**src/rtl/serial_adder_if.sv**
```systemverilog
// Operand/result bundle for serial_adder: the requester drives operands and start,
// and the adder returns busy/done and the registered result.
interface serial_adder_if #(
    parameter int WIDTH = 16
);
    logic             start;
    logic             sub;
    logic             cin;
    logic [WIDTH-1:0] a;
    logic [WIDTH-1:0] b;
    logic             busy;
    logic             done;
    logic [WIDTH-1:0] sum;
    logic             cout;
    logic             overflow;

    modport master (
        output start, sub, cin, a, b,
        input  busy, done, sum, cout, overflow
    );

    modport slave (
        input  start, sub, cin, a, b,
        output busy, done, sum, cout, overflow
    );
endinterface

```
**src/rtl/serial_adder.sv**
```systemverilog
// Digit-serial two's-complement adder/subtractor, DIGIT bits per clock over WIDTH/DIGIT cycles.
// Optional macro SERIAL_ADDER_SAT_EN saturates sum on signed overflow.
module serial_adder #(
    parameter int WIDTH = 16,
    parameter int DIGIT = 4
) (
    input  logic          clk,
    input  logic          rst_n,
    serial_adder_if.slave bus
);

    localparam int K     = WIDTH / DIGIT;
    localparam int CNT_W = (K > 1) ? $clog2(K) : 1;
    localparam logic [CNT_W-1:0] LAST = CNT_W'(K - 1);

    generate
        if ((DIGIT < 1) || (WIDTH < 2) || (WIDTH % DIGIT != 0)) begin : g_bad_cfg
            $error("serial_adder: WIDTH must be a multiple of DIGIT");
        end
    endgenerate

    typedef enum logic [1:0] {IDLE, RUN, DONE} state_t;

    state_t           state;
    state_t           state_nxt;
    logic [CNT_W-1:0] cnt;
    logic [WIDTH-1:0] a_sr;
    logic [WIDTH-1:0] b_sr;
    logic [WIDTH-1:0] res_sr;
    logic             carry;
    logic             a_sign;
    logic             b_sign;
    logic [WIDTH-1:0] sum_q;
    logic             cout_q;
    logic             ovf_q;

    logic                   accept;
    logic                   last;
    logic [DIGIT:0]         dsum;
    logic [WIDTH+DIGIT-1:0] res_cat;
    logic [WIDTH-1:0]       res_nxt;
    logic                   ovf_nxt;
    logic [WIDTH-1:0]       sum_nxt;

    function automatic logic signed_ovf(input logic sa, input logic sb, input logic sr);
        return (sa == sb) && (sr != sa);
    endfunction

`ifdef SERIAL_ADDER_SAT_EN
    function automatic logic [WIDTH-1:0] saturate(input logic [WIDTH-1:0] val,
                                                  input logic             ovf,
                                                  input logic             sign);
        if (ovf)
            return sign ? {1'b1, {(WIDTH-1){1'b0}}} : {1'b0, {(WIDTH-1){1'b1}}};
        return val;
    endfunction
`endif

    // Start is honoured in IDLE and in the DONE cycle, never mid-operation.
    assign accept = bus.start && (state != RUN);
    assign last   = (state == RUN) && (cnt == LAST);

    assign dsum    = {1'b0, a_sr[DIGIT-1:0]} + {1'b0, b_sr[DIGIT-1:0]} + {{DIGIT{1'b0}}, carry};
    assign res_cat = {dsum[DIGIT-1:0], res_sr};
    assign res_nxt = res_cat[WIDTH+DIGIT-1:DIGIT];
    assign ovf_nxt = signed_ovf(a_sign, b_sign, res_nxt[WIDTH-1]);

`ifdef SERIAL_ADDER_SAT_EN
    assign sum_nxt = saturate(res_nxt, ovf_nxt, a_sign);
`else
    assign sum_nxt = res_nxt;
`endif

    always_ff @(posedge clk) begin
        if (!rst_n)
            state <= IDLE;
        else
            state <= state_nxt;
    end

    always_comb begin
        state_nxt = state;
        case (state)
            IDLE:    if (bus.start) state_nxt = RUN;
            RUN:     if (cnt == LAST) state_nxt = DONE;
            DONE:    state_nxt = bus.start ? RUN : IDLE;
            default: state_nxt = IDLE;
        endcase
    end

    always_comb begin
        bus.busy = (state == RUN);
        bus.done = (state == DONE);
    end

    // Operand/partial-result shifting; outputs only move on the final digit.
    always_ff @(posedge clk) begin
        if (!rst_n) begin
            a_sr   <= '0;
            b_sr   <= '0;
            res_sr <= '0;
            carry  <= 1'b0;
            a_sign <= 1'b0;
            b_sign <= 1'b0;
            cnt    <= '0;
            sum_q  <= '0;
            cout_q <= 1'b0;
            ovf_q  <= 1'b0;
        end else if (accept) begin
            a_sr   <= bus.a;
            b_sr   <= bus.b ^ {WIDTH{bus.sub}};
            res_sr <= '0;
            carry  <= bus.sub | bus.cin;
            a_sign <= bus.a[WIDTH-1];
            b_sign <= bus.b[WIDTH-1] ^ bus.sub;
            cnt    <= '0;
        end else if (state == RUN) begin
            a_sr   <= a_sr >> DIGIT;
            b_sr   <= b_sr >> DIGIT;
            res_sr <= res_nxt;
            carry  <= dsum[DIGIT];
            cnt    <= cnt + CNT_W'(1);
            if (last) begin
                sum_q  <= sum_nxt;
                cout_q <= dsum[DIGIT];
                ovf_q  <= ovf_nxt;
            end
        end
    end

    assign bus.sum      = sum_q;
    assign bus.cout     = cout_q;
    assign bus.overflow = ovf_q;

endmodule

```
**src/flat_wrapper.sv**
```systemverilog
// flat-port wrapper written by rule: the top's interface ports become plain ports
module serial_adder_flat 
#(
    parameter int WIDTH = 16,
    parameter int DIGIT = 4
)
  (clk, rst_n, bus_start, bus_sub, bus_cin, bus_a, bus_b, bus_busy, bus_done, bus_sum, bus_cout, bus_overflow);
  serial_adder_if #(.WIDTH(WIDTH)) bus_i ();
  input  logic clk;
  input  logic rst_n;
  input wire logic [$bits(bus_i.start)-1:0] bus_start;
  input wire logic [$bits(bus_i.sub)-1:0] bus_sub;
  input wire logic [$bits(bus_i.cin)-1:0] bus_cin;
  input wire logic [$bits(bus_i.a)-1:0] bus_a;
  input wire logic [$bits(bus_i.b)-1:0] bus_b;
  output wire logic [$bits(bus_i.busy)-1:0] bus_busy;
  output wire logic [$bits(bus_i.done)-1:0] bus_done;
  output wire logic [$bits(bus_i.sum)-1:0] bus_sum;
  output wire logic [$bits(bus_i.cout)-1:0] bus_cout;
  output wire logic [$bits(bus_i.overflow)-1:0] bus_overflow;
  assign bus_i.start = bus_start;
  assign bus_i.sub = bus_sub;
  assign bus_i.cin = bus_cin;
  assign bus_i.a = bus_a;
  assign bus_i.b = bus_b;
  assign bus_busy = bus_i.busy;
  assign bus_done = bus_i.done;
  assign bus_sum = bus_i.sum;
  assign bus_cout = bus_i.cout;
  assign bus_overflow = bus_i.overflow;
  serial_adder #(.WIDTH(WIDTH), .DIGIT(DIGIT)) u_core (.clk(clk), .rst_n(rst_n), .bus(bus_i));
endmodule
```
**config.mk**
```make
export PLATFORM = ihp-sg13g2
export DESIGN_NAME = serial_adder_flat
export DESIGN_NICKNAME = d
export VERILOG_FILES = /design/src/rtl/serial_adder_if.sv /design/src/rtl/serial_adder.sv /design/src/flat_wrapper.sv
export SDC_FILE = /design/constraint.sdc
export NUM_CORES = 1
export LEC_CHECK = 0
export BUFFER_PORTS_ARGS = -buffer_cell sg13g2_buf_2
export CORE_UTILIZATION = 40
export DETAILED_ROUTE_END_ITERATION = 7
export RECOVER_POWER = 50
export SLEW_MARGIN = 10
export SYNTH_ARGS = -nofsm -noshare
export SYNTH_HDL_FRONTEND = slang
export SYNTH_SLANG_ARGS = --single-unit
```
**constraint.sdc**
```tcl
create_clock -name clk -period 1.4 [get_ports clk]
set_input_delay 0.07 -clock clk [delete_from_list [all_inputs] [get_ports clk]]
set_output_delay 0.07 -clock clk [all_outputs]
set_load 0.01 [all_outputs]
```
==> impl_metrics.ini, run 1 <==
[drt]
final_antenna_net_count = 0
routed-wl-metal3_mm = 4.60
vias_per_cell = 4.94
totalWireLength_mm = 10.9
vias = 2769
wl_metal2_mm = 5.99
drc = 0
drtIter0Drc = 111
wl_metal4_um = 293
first_pass_iters = 4
post_drt_wl_per_cell_um = 19.4

[synthesis]
synthFlopType = dfrbpq_1
synth_area_mm2 = 0.00644
yosys.area_share.simple_pct = 21.5
synth.area.mux_share_pct = 5.63
synthCells = 391
synth_compound_area_share_pct = 11.2
synth_seq_area_share_pct = 52.5
synthXorXnorAreaFrac_pct = 5.63
yosysWarningCount = 1
ys_seq_elements = 69
synth_cell_type_count = 26
synth_comb_area_leader = simple AND/OR/NAND/NOR gates
avgSynthCellArea_um2 = 16.5

[pwr]
p_clk_share_pct = 30.8
power_frac_seq_pct = 60.4
power_density_mw_per_mm2 = 579
combPwrFrac_pct = 8.8
switchingPower_w = 0.000807
p_int_w = 0.00386
power.leakage_nw = 517
ir_drop_uv = 16000
sw_frac_of_total_pct = 17.3

[grt]
grt.total_usage_pct = 5.97
antenna_found_initial = 0
grt_pass1_vias = 2935
grt.busiest_layer = Metal2
grt_pass1_wl_mm = 17.8
grt_max_degree = 17
grt_use_metal3_pct = 9.08
use_metal2_pct = 15.4
gr-usage-metal4_pct = 0.156
overflow = 0

[timing]
fmax_ghz = 0.792
worst_hold_slack_ns = 0.0135
fin_crit_sh_pct = 90.2
maxSlewHeadroom_pct = 90.0
fin_skew_ns = 0.00612
setup_viol = 0
drv_fanout = 1
fin_crit_ns = 1.26
drv_slew = 0
setup_tns_ns = 0
hold_viol = 0
worst_pin_slew_ns = 0.252
rsz0062_at_grt = false

[run]
cap_violations = 0

[floorplanning]
die_w_um = 162
nWellTaps = 0
core_mm2 = 0.0157
ios = 57
die-area_mm2 = 0.0262
start_util_pct = 40.9
die_h_um = 162
fp-row-count = 33

[layout]
drive_gt1_share_pct = 10.9
nets = 588
num_antenna_cells = 0
area_growth_pct = 25.1
fin_cells = 560
layout_common_cells = dfrbpq_1, tiehi, nand2_1, buf_1, and2_1
final_area_mm2 = 0.00806

[clock_network]
cts_buffer_depth = 2
tritoncts = built
clock_latency_ns = 0.33
htreeDepth = 4
clkSinkCount = 69
post-cts-setup-buffers = 0
root_buffer = buf_4
cts_buffers = 17
clkTransAtPathRegs_ns = 0.03

[worst_setup_path]
cp_max_fo = 7
endpoint_kind = flip-flop
crit_chain = xor2_1 -> or3_1 -> mux2_1 -> and4_1 -> mux2_1 -> a21oi_2
arrival_ns = 1.48
rrSetupSlack_ns = 0.14
path_class = flip-flop to flip-flop
cpMostUsedCell = mux2_1
cpPeakStageDelay_ns = 0.26
crit_path_start_kind = flip-flop
required_ns = 1.61
cp_slowest_cell = xor2_1

[place]
globalplace.congestion = 0.488
dpl.cell_count = 526
io_buffers = 56
place_area_mm2 = 0.00754
dpl.hpwl_mm = 8.66

[hold_path]
hold_path_class = input port to flip-flop

[run_status]
failed_checks = max-fanout violations
outcome = finished, violations left
## per-stage QoR
stage	power (W)	setup WS [ns]	utilization [%]
6_report	0.00466	0.137	51.2
5_1_grt	0.00485	0.0299	51.2
4_1_cts	0.00470	0.0616	51.3
3_5_place_dp	0.00325	0.147	47.9
3_3_place_gp	0.00323	0.210	47.9
2_1_floorplan	0.00312	0.249	-
## worst paths after layout
path | start | to | cells after the start
worst max register to register | u_core.b_sr[3]$_SDFFE_PN0P_ | u_core.bus.overflow$_SDFFE_PN0P_ | 6
worst max-delay path | u_core.b_sr[3]$_SDFFE_PN0P_ | u_core.bus.overflow$_SDFFE_PN0P_ | 6
worst min-delay path | bus_b[13] | u_core.b_sr[13]$_SDFFE_PN0P_ | 5
worst min register to register | u_core.res_sr[7]$_SDFFE_PP0P_ | u_core.res_sr[7]$_SDFFE_PP0P_ | 2
## layer usage
| metal | vias to the layer above | part of all wire [%] |
|---|---|---|
| Metal1 | 1592 | - |
| Metal4 | 0 | 2.7 |
| Metal5 | - | 0 |
| Metal3 | 44 | 42 |
| Metal2 | 1133 | 55 |
## power groups by stage
stage / Clock (W) / Combinational (W) / Sequential, W
finish: 0.00143 / 0.000410 / 0.00282
global route: 0.00156 / 0.000465 / 0.00283
CTS: 0.00147 / 0.000410 / 0.00282
global placement: 0 / 0.000389 / 0.00284
floorplan: 0 / 0.000288 / 0.00283
detailed placement: 0 / 0.000400 / 0.00285
## synthesized netlist by cell type, drive strengths merged, types with 2 or more instances
library cell | n | share of area [%]
a21oi | 43 | 6.1
nor3 | 2 | 0.39
buf | 27 | 3.2
o21ai | 33 | 4.6
mux2 | 20 | 5.6
inv | 3 | 0.25
nor2b | 19 | 2.7
or2 | 2 | 0.28
and3 | 2 | 0.39
xor2 | 5 | 1.1
xnor2 | 20 | 4.5
nand2 | 58 | 6.5
nor2 | 33 | 3.7
and2 | 44 | 6.2
nand2b | 3 | 0.42
nand3 | 2 | 0.28
dfrbpq | 69 | 52
## cells by family after synthesis
family	Yosys count
AND/OR/NAND/NOR	168
AO/OA/AOI/OAI	78
flip-flops	69
buffers and inverters	30
XOR/XNOR	25
multiplexers	20
other	1
## registers in the layout, indices dropped and copies added, names as in the netlist
signal and count:
u_core.a_sr 16, u_core.bus.sum 16, u_core.b_sign 1, u_core.b_sr 16, u_core.cnt 2, u_core.bus.cout 1
u_core.carry 1, u_core.a_sign 1, u_core.res_sr 12, u_core.bus.overflow 1, u_core.state 2
## critical path: cells and delay by family, from the launching register on
| family | cells | cell delay [ns] |
|---|---|---|
| muxes | 2 | 0.27 |
| DFF | 1 | 0.21 |
| and+or+nand+nor | 2 | 0.33 |
| AOI/OAI and AO/OA | 1 | 0.06 |
| xor gates and xnor gates | 1 | 0.26 |
## timing repair
item	in CTS	in global routing
resized for setup	0	1
setup endpoints to repair	0	1
hold buffers	5	1
endpoints found under the hold margin	7	1
## final cells by class
class                           instances  area (um^2)
Fill cell                             927         7690
Sequential cell                        69         3380
Multi-Input combinational cell        291         2830
Timing Repair Buffer                  100          875
Tie cell                               69          501
Clock buffer                           17          392
Clock inverter                         11         59.9
Inverter                                3         18.1
Note: power is estimated with default switching activity, not from simulation.
==> run 2: changes to the inputs <==
RECOVER_POWER = 100   (was 50)
==> run 2 against run 1 <==
Effect of this change:
- combinational power hardly changed
- die area unchanged
- the run still ends with max-fanout violations unresolved
- sequential cell count unchanged
- global-route usage unchanged
- via count up 0.22%
- cell area hardly changed
- sequential share of layout area about the same
- critical endpoint unchanged
- largest cell class unchanged
- worst setup slack better by 0.0059 ns
- clock-buffer cell count unchanged
- critical path depth is the same
==> impl_metrics.ini, run 2 (same netlist as run 1, synthesis figures left out) <==
[timing]
setup_slack_ns = 0.143
rsz0062_at_grt = false
fin_crit_sh_pct = 89.8
maxSlewHeadroom_pct = 90.2
setup_viol = 0
drv_slew = 0
drv_fanout = 1
setup_tns_ns = 0
hold_viol = 0
fin_skew_ns = 0.00639
fin_crit_ns = 1.26
worst_pin_slew_ns = 0.245
fmax_ghz = 0.796

[drt]
vias_per_cell = 4.96
drc = 0
wl_metal4_um = 302
final_antenna_net_count = 0
post_drt_wl_per_cell_um = 19.5
first_pass_iters = 4
totalWireLength_mm = 10.9
drtIter0Drc = 146
vias = 2775
wl_metal2_mm = 6.00
routed-wl-metal3_mm = 4.61

[place]
globalplace.congestion = 0.488
place_area_mm2 = 0.00754
dpl.hpwl_mm = 8.66
io_buffers = 56
dpl.cell_count = 526
dp_slack_ns = 0.147

[floorplanning]
nWellTaps = 0
start_util_pct = 40.9
core_mm2 = 0.0157
die_w_um = 162
fp-row-count = 33
die_h_um = 162
ios = 57
die-area_mm2 = 0.0262

[layout]
drive_gt1_share_pct = 10.7
area_growth_pct = 25.1
final_area_mm2 = 0.00806
nets = 588
layout_common_cells = dfrbpq_1, tiehi, nand2_1, buf_1, and2_1
final_util_pct = 51.2
num_antenna_cells = 0
fin_cells = 560

[clock_network]
cts_buffers = 17
tritoncts = built
clock_latency_ns = 0.33
clkSinkCount = 69
post-cts-setup-buffers = 0
htreeDepth = 4
clkTransAtPathRegs_ns = 0.03
root_buffer = buf_4
cts_buffer_depth = 2

[worst_setup_path]
arrival_ns = 1.47
cp_slowest_cell = xor2_1
required_ns = 1.61
crit_chain = xor2_1 -> or3_1 -> mux2_1 -> and4_1 -> mux2_1 -> a21oi_2
endpoint_kind = flip-flop
cpMostUsedCell = mux2_1
crit_buf_inv = 0
crit_path_start_kind = flip-flop
cp_top_family = simple AND/OR/NAND/NOR gates
rrSetupSlack_ns = 0.14
path_class = flip-flop to flip-flop
cp_max_fo = 7
cpPeakStageDelay_ns = 0.26

[grt]
grt.total_usage_pct = 5.97
overflow = 0
grt_max_degree = 17
antenna_found_initial = 0
grt_pass1_vias = 2935
grt_pass1_wl_mm = 17.8

[pwr]
power.leakage_nw = 517
ir_drop_uv = 15900
power_density_mw_per_mm2 = 579

[run_status]
failed_checks = max-fanout violations
outcome = finished, violations left

[hold_path]
hold_path_class = input port to flip-flop

[run]
cap_violations = 0
[run 2: metal layers]
layer	track usage (%)	part of all wire, %	up-vias
Metal1	-	-	1593
Metal2	15.4	55	1140
Metal3	9.08	42	42
Metal4	0.156	2.8	0
Metal5	0	0	-
[run 2: final timing paths]
kind                                 startpoint                               end  cells after the start
setup / recovery    u_core.b_sr[3]$_SDFFE_PN0P_  u_core.bus.overflow$_SDFFE_PN0P_                      6
hold / removal                        bus_b[13]      u_core.b_sr[13]$_SDFFE_PN0P_                      5
setup reg to reg    u_core.b_sr[3]$_SDFFE_PN0P_  u_core.bus.overflow$_SDFFE_PN0P_                      6
hold reg to reg   u_core.res_sr[7]$_SDFFE_PP0P_     u_core.res_sr[7]$_SDFFE_PP0P_                      2
[run 2: tightest hold or removal path, delay by kind of cell]
kind / cells / cell delay [ns]
AND/OR/NAND/NOR: 2 / 0.08
buffers and inverters: 1 / 0.05
XOR/XNOR: 1 / 0.06
AO/OA/AOI/OAI: 1 / 0.04
[run 2: cell type report]
type                            instances  area [um^2]
Inverter                                3         18.1
Fill cell                             928         7690
Multi-Input combinational cell        291         2830
Clock inverter                         11         59.9
Sequential cell                        69         3380
Timing Repair Buffer                  100          873
Tie cell                               69          501
Clock buffer                           17          392
[run 2: metrics by stage]
stage	hold slack, ns	total power, W
global placement	0.259	0.00323
floorplan	0.187	0.00312
CTS	0.00535	0.00470
detailed placement	0.267	0.00325
finish	0.0146	0.00466
global route	0.00282	0.00485
[run 2: timing repair]
item / in CTS / in global routing
resized for setup: 0 / 1
endpoints found under the hold margin: 7 / 1
hold buffers: 5 / 1
endpoints found under the setup margin: 0 / 1
[run 2: power by group]
group | internal [W] | switching [W]
Clock | 0.000883 | 0.000549
Sequential | 0.00278 | 0.0000418
Combinational | 0.000194 | 0.000215
==> run 3: changes to the inputs <==
ABC_AREA = 1   (was not set)
==> run 3 against run 2 <==
Effect of this change:
- the run still ends with max-fanout violations unresolved
- worst setup slack got worse by 0.042 ns
- core utilization grew 4.4 points
- first-iteration DRC count decreased by 14%
- cell count shrank 1.8%
- via count about the same
- sequential share of layout area is 0.65 points higher
- critical path depth grew 3
- highest routed layer unchanged
==> impl_metrics.ini, run 3 <==
[clock_network]
clkSinkCount = 69
cts_buffers = 17
clkTransAtPathRegs_ns = 0.03
clock_latency_ns = 0.33
cts_buffer_depth = 2
root_buffer = buf_4
tritoncts = built
htreeDepth = 4

[worst_setup_path]
cp_max_fo = 8
path_class = flip-flop to flip-flop
crit_path_start_kind = flip-flop
rrSetupSlack_ns = 0.10
endpoint_kind = flip-flop
required_ns = 1.60
arrival_ns = 1.50

[drt]
vias_per_cell = 5.05
first_pass_iters = 4
post_drt_wl_per_cell_um = 19.9
wl_metal4_um = 230
drtIter0Drc = 125
totalWireLength_mm = 11.0
routed-wl-metal3_mm = 4.60
wl_metal2_mm = 6.13
dr.max_layer_used = Metal4
drc = 0
final_antenna_net_count = 0
vias = 2776

[floorplanning]
die-area_mm2 = 0.0247
die_w_um = 157
core_mm2 = 0.0143
fp-row-count = 31
nWellTaps = 0
die_h_um = 157
ios = 57
start_util_pct = 41.8

[grt]
overflow = 0
grt_pass1_vias = 2922
grt_max_degree = 17
antenna_found_initial = 0
grt.total_usage_pct = 6.33
grt_pass1_wl_mm = 17.9

[layout]
num_antenna_cells = 0
seq_area_mm2 = 0.00338
layout_common_cells = dfrbpq_1, tiehi, a21oi_1, buf_1, nand2_1
drive_gt1_share_pct = 12.2
multiInputGateArea_mm2 = 0.00217
nFillCells = 821
final_util_pct = 55.5
nets = 578
area_growth_pct = 32.8

[synthesis]
synth_top_area_cell = dfrbpq_1
synthFlopType = dfrbpq_1
synth.area.mux_share_pct = 0
ys_seq_elements = 69
yosysWarningCount = 1
synthCells = 348
synth_area_mm2 = 0.00598
synthXorXnorAreaFrac_pct = 5.59
synth_seq_area_share_pct = 56.6
synth_comb_area_leader = compound AO/OA/AOI/OAI gates
netlist_top_cells_count = dfrbpq_1, a21oi_1, nand2_1
yosys.area_share.simple_pct = 13.5
synthTopCellsByArea = dfrbpq_1, a21oi_1, nand2_1, xor2_1, a22oi_1
synth_compound_area_share_pct = 17.2
synth_cell_type_count = 23
synth_top_cell_area_share_pct = 56.6
yosysMostFrequentCell = dfrbpq_1
avgSynthCellArea_um2 = 17.2

[timing]
drv_fanout = 1
hold_viol = 0
setup_slack_ns = 0.101
setup_tns_ns = 0
setup_viol = 0
fin_crit_sh_pct = 92.8
fin_skew_ns = 0.00297
rsz0062_at_grt = false
drv_slew = 0
worst_pin_slew_ns = 0.239
fmax_ghz = 0.770
fin_crit_ns = 1.30
maxSlewHeadroom_pct = 90.5

[place]
io_buffers = 56
dp_slack_ns = 0.137
globalplace.congestion = 0.486
dpl.hpwl_mm = 8.22

[run_status]
outcome = finished, violations left
failed_checks = max-fanout violations

[pwr]
p_total_w = 0.00458
power_density_mw_per_mm2 = 577
power.leakage_nw = 434
ir_drop_uv = 21000

[hold_path]
hold_path_class = input port to flip-flop

[run]
cap_violations = 0
## run 3: area by class of cell
type	instances	area share [%]
tie cells	69	6.31
clock buffers	17	4.94
clock inverters	11	0.755
inverters	22	1.62
multi-input cells	232	27.3
repair buffers	130	16.4
flip-flops and latches	69	42.6
## run 3: logic make-up after synthesis
logic type,Yosys count
AO/OA/AOI/OAI,106
XOR/XNOR,23
buffers and inverters,46
flip-flops,69
other,1
AND/OR/NAND/NOR,103
## run 3: critical path, cell delays in order, from the launching register on
cell,delay [ns]
dfrbpq_1,0.19
inv_2,0.04
nor2_2,0.07
buf_1,0.17
inv_4,0.06
nor2_1,0.12
buf_1,0.15
buf_1,0.19
o21ai_1,0.10
a21oi_1,0.09
## run 3: routing by layer
layer / track usage [%] / vias up
Metal5: 0 / -
Metal2: 16.0 / 1183
Metal1: - / 1546
Metal3: 9.99 / 47
Metal4: 0 / 0
## run 3: per-stage QoR
stage          cell area, um^2  hold slack [ns]  instances
5_1_grt                   7930          0.00759        550
2_1_floorplan             6470            0.184        416
3_5_place_dp              6960            0.255        485
6_report                  7930           0.0144        550
3_3_place_gp              6960            0.251        485
4_1_cts                   7940          0.00574        546
## run 3: path summary, 6_finish.rpt
| check | start | cells past startpoint | endpoint |
|---|---|---|---|
| worst min register to register | u_core.res_sr[7]$_SDFFE_PP0P_ | 2 | u_core.bus.sum[3]$_SDFFE_PN0P_ |
| worst max register to register | u_core.state[0]$_SDFFE_PN0P_ | 9 | u_core.bus.sum[13]$_SDFFE_PN0P_ |
| worst max-delay path | u_core.state[0]$_SDFFE_PN0P_ | 9 | u_core.bus.sum[13]$_SDFFE_PN0P_ |
| worst min-delay path | bus_sub | 4 | u_core.b_sr[7]$_SDFFE_PN0P_ |
## run 3: repair_timing
action,4_1_cts,5_1_grt
pin swaps,1,1
setup endpoints to repair,1,22
setup buffers,1,4
hold endpoints to repair,33,0
resized for setup,1,2
hold buffers,32,0
## run 3: report_power, final
| part | internal (W) | total, W | switching (W) |
|---|---|---|---|
| registers | 0.00276 | 0.00280 | 0.0000333 |
| clock network | 0.000883 | 0.00144 | 0.000553 |
| logic | 0.000165 | 0.000350 | 0.000184 |
| total | 0.00381 | 0.00458 | 0.000771 |
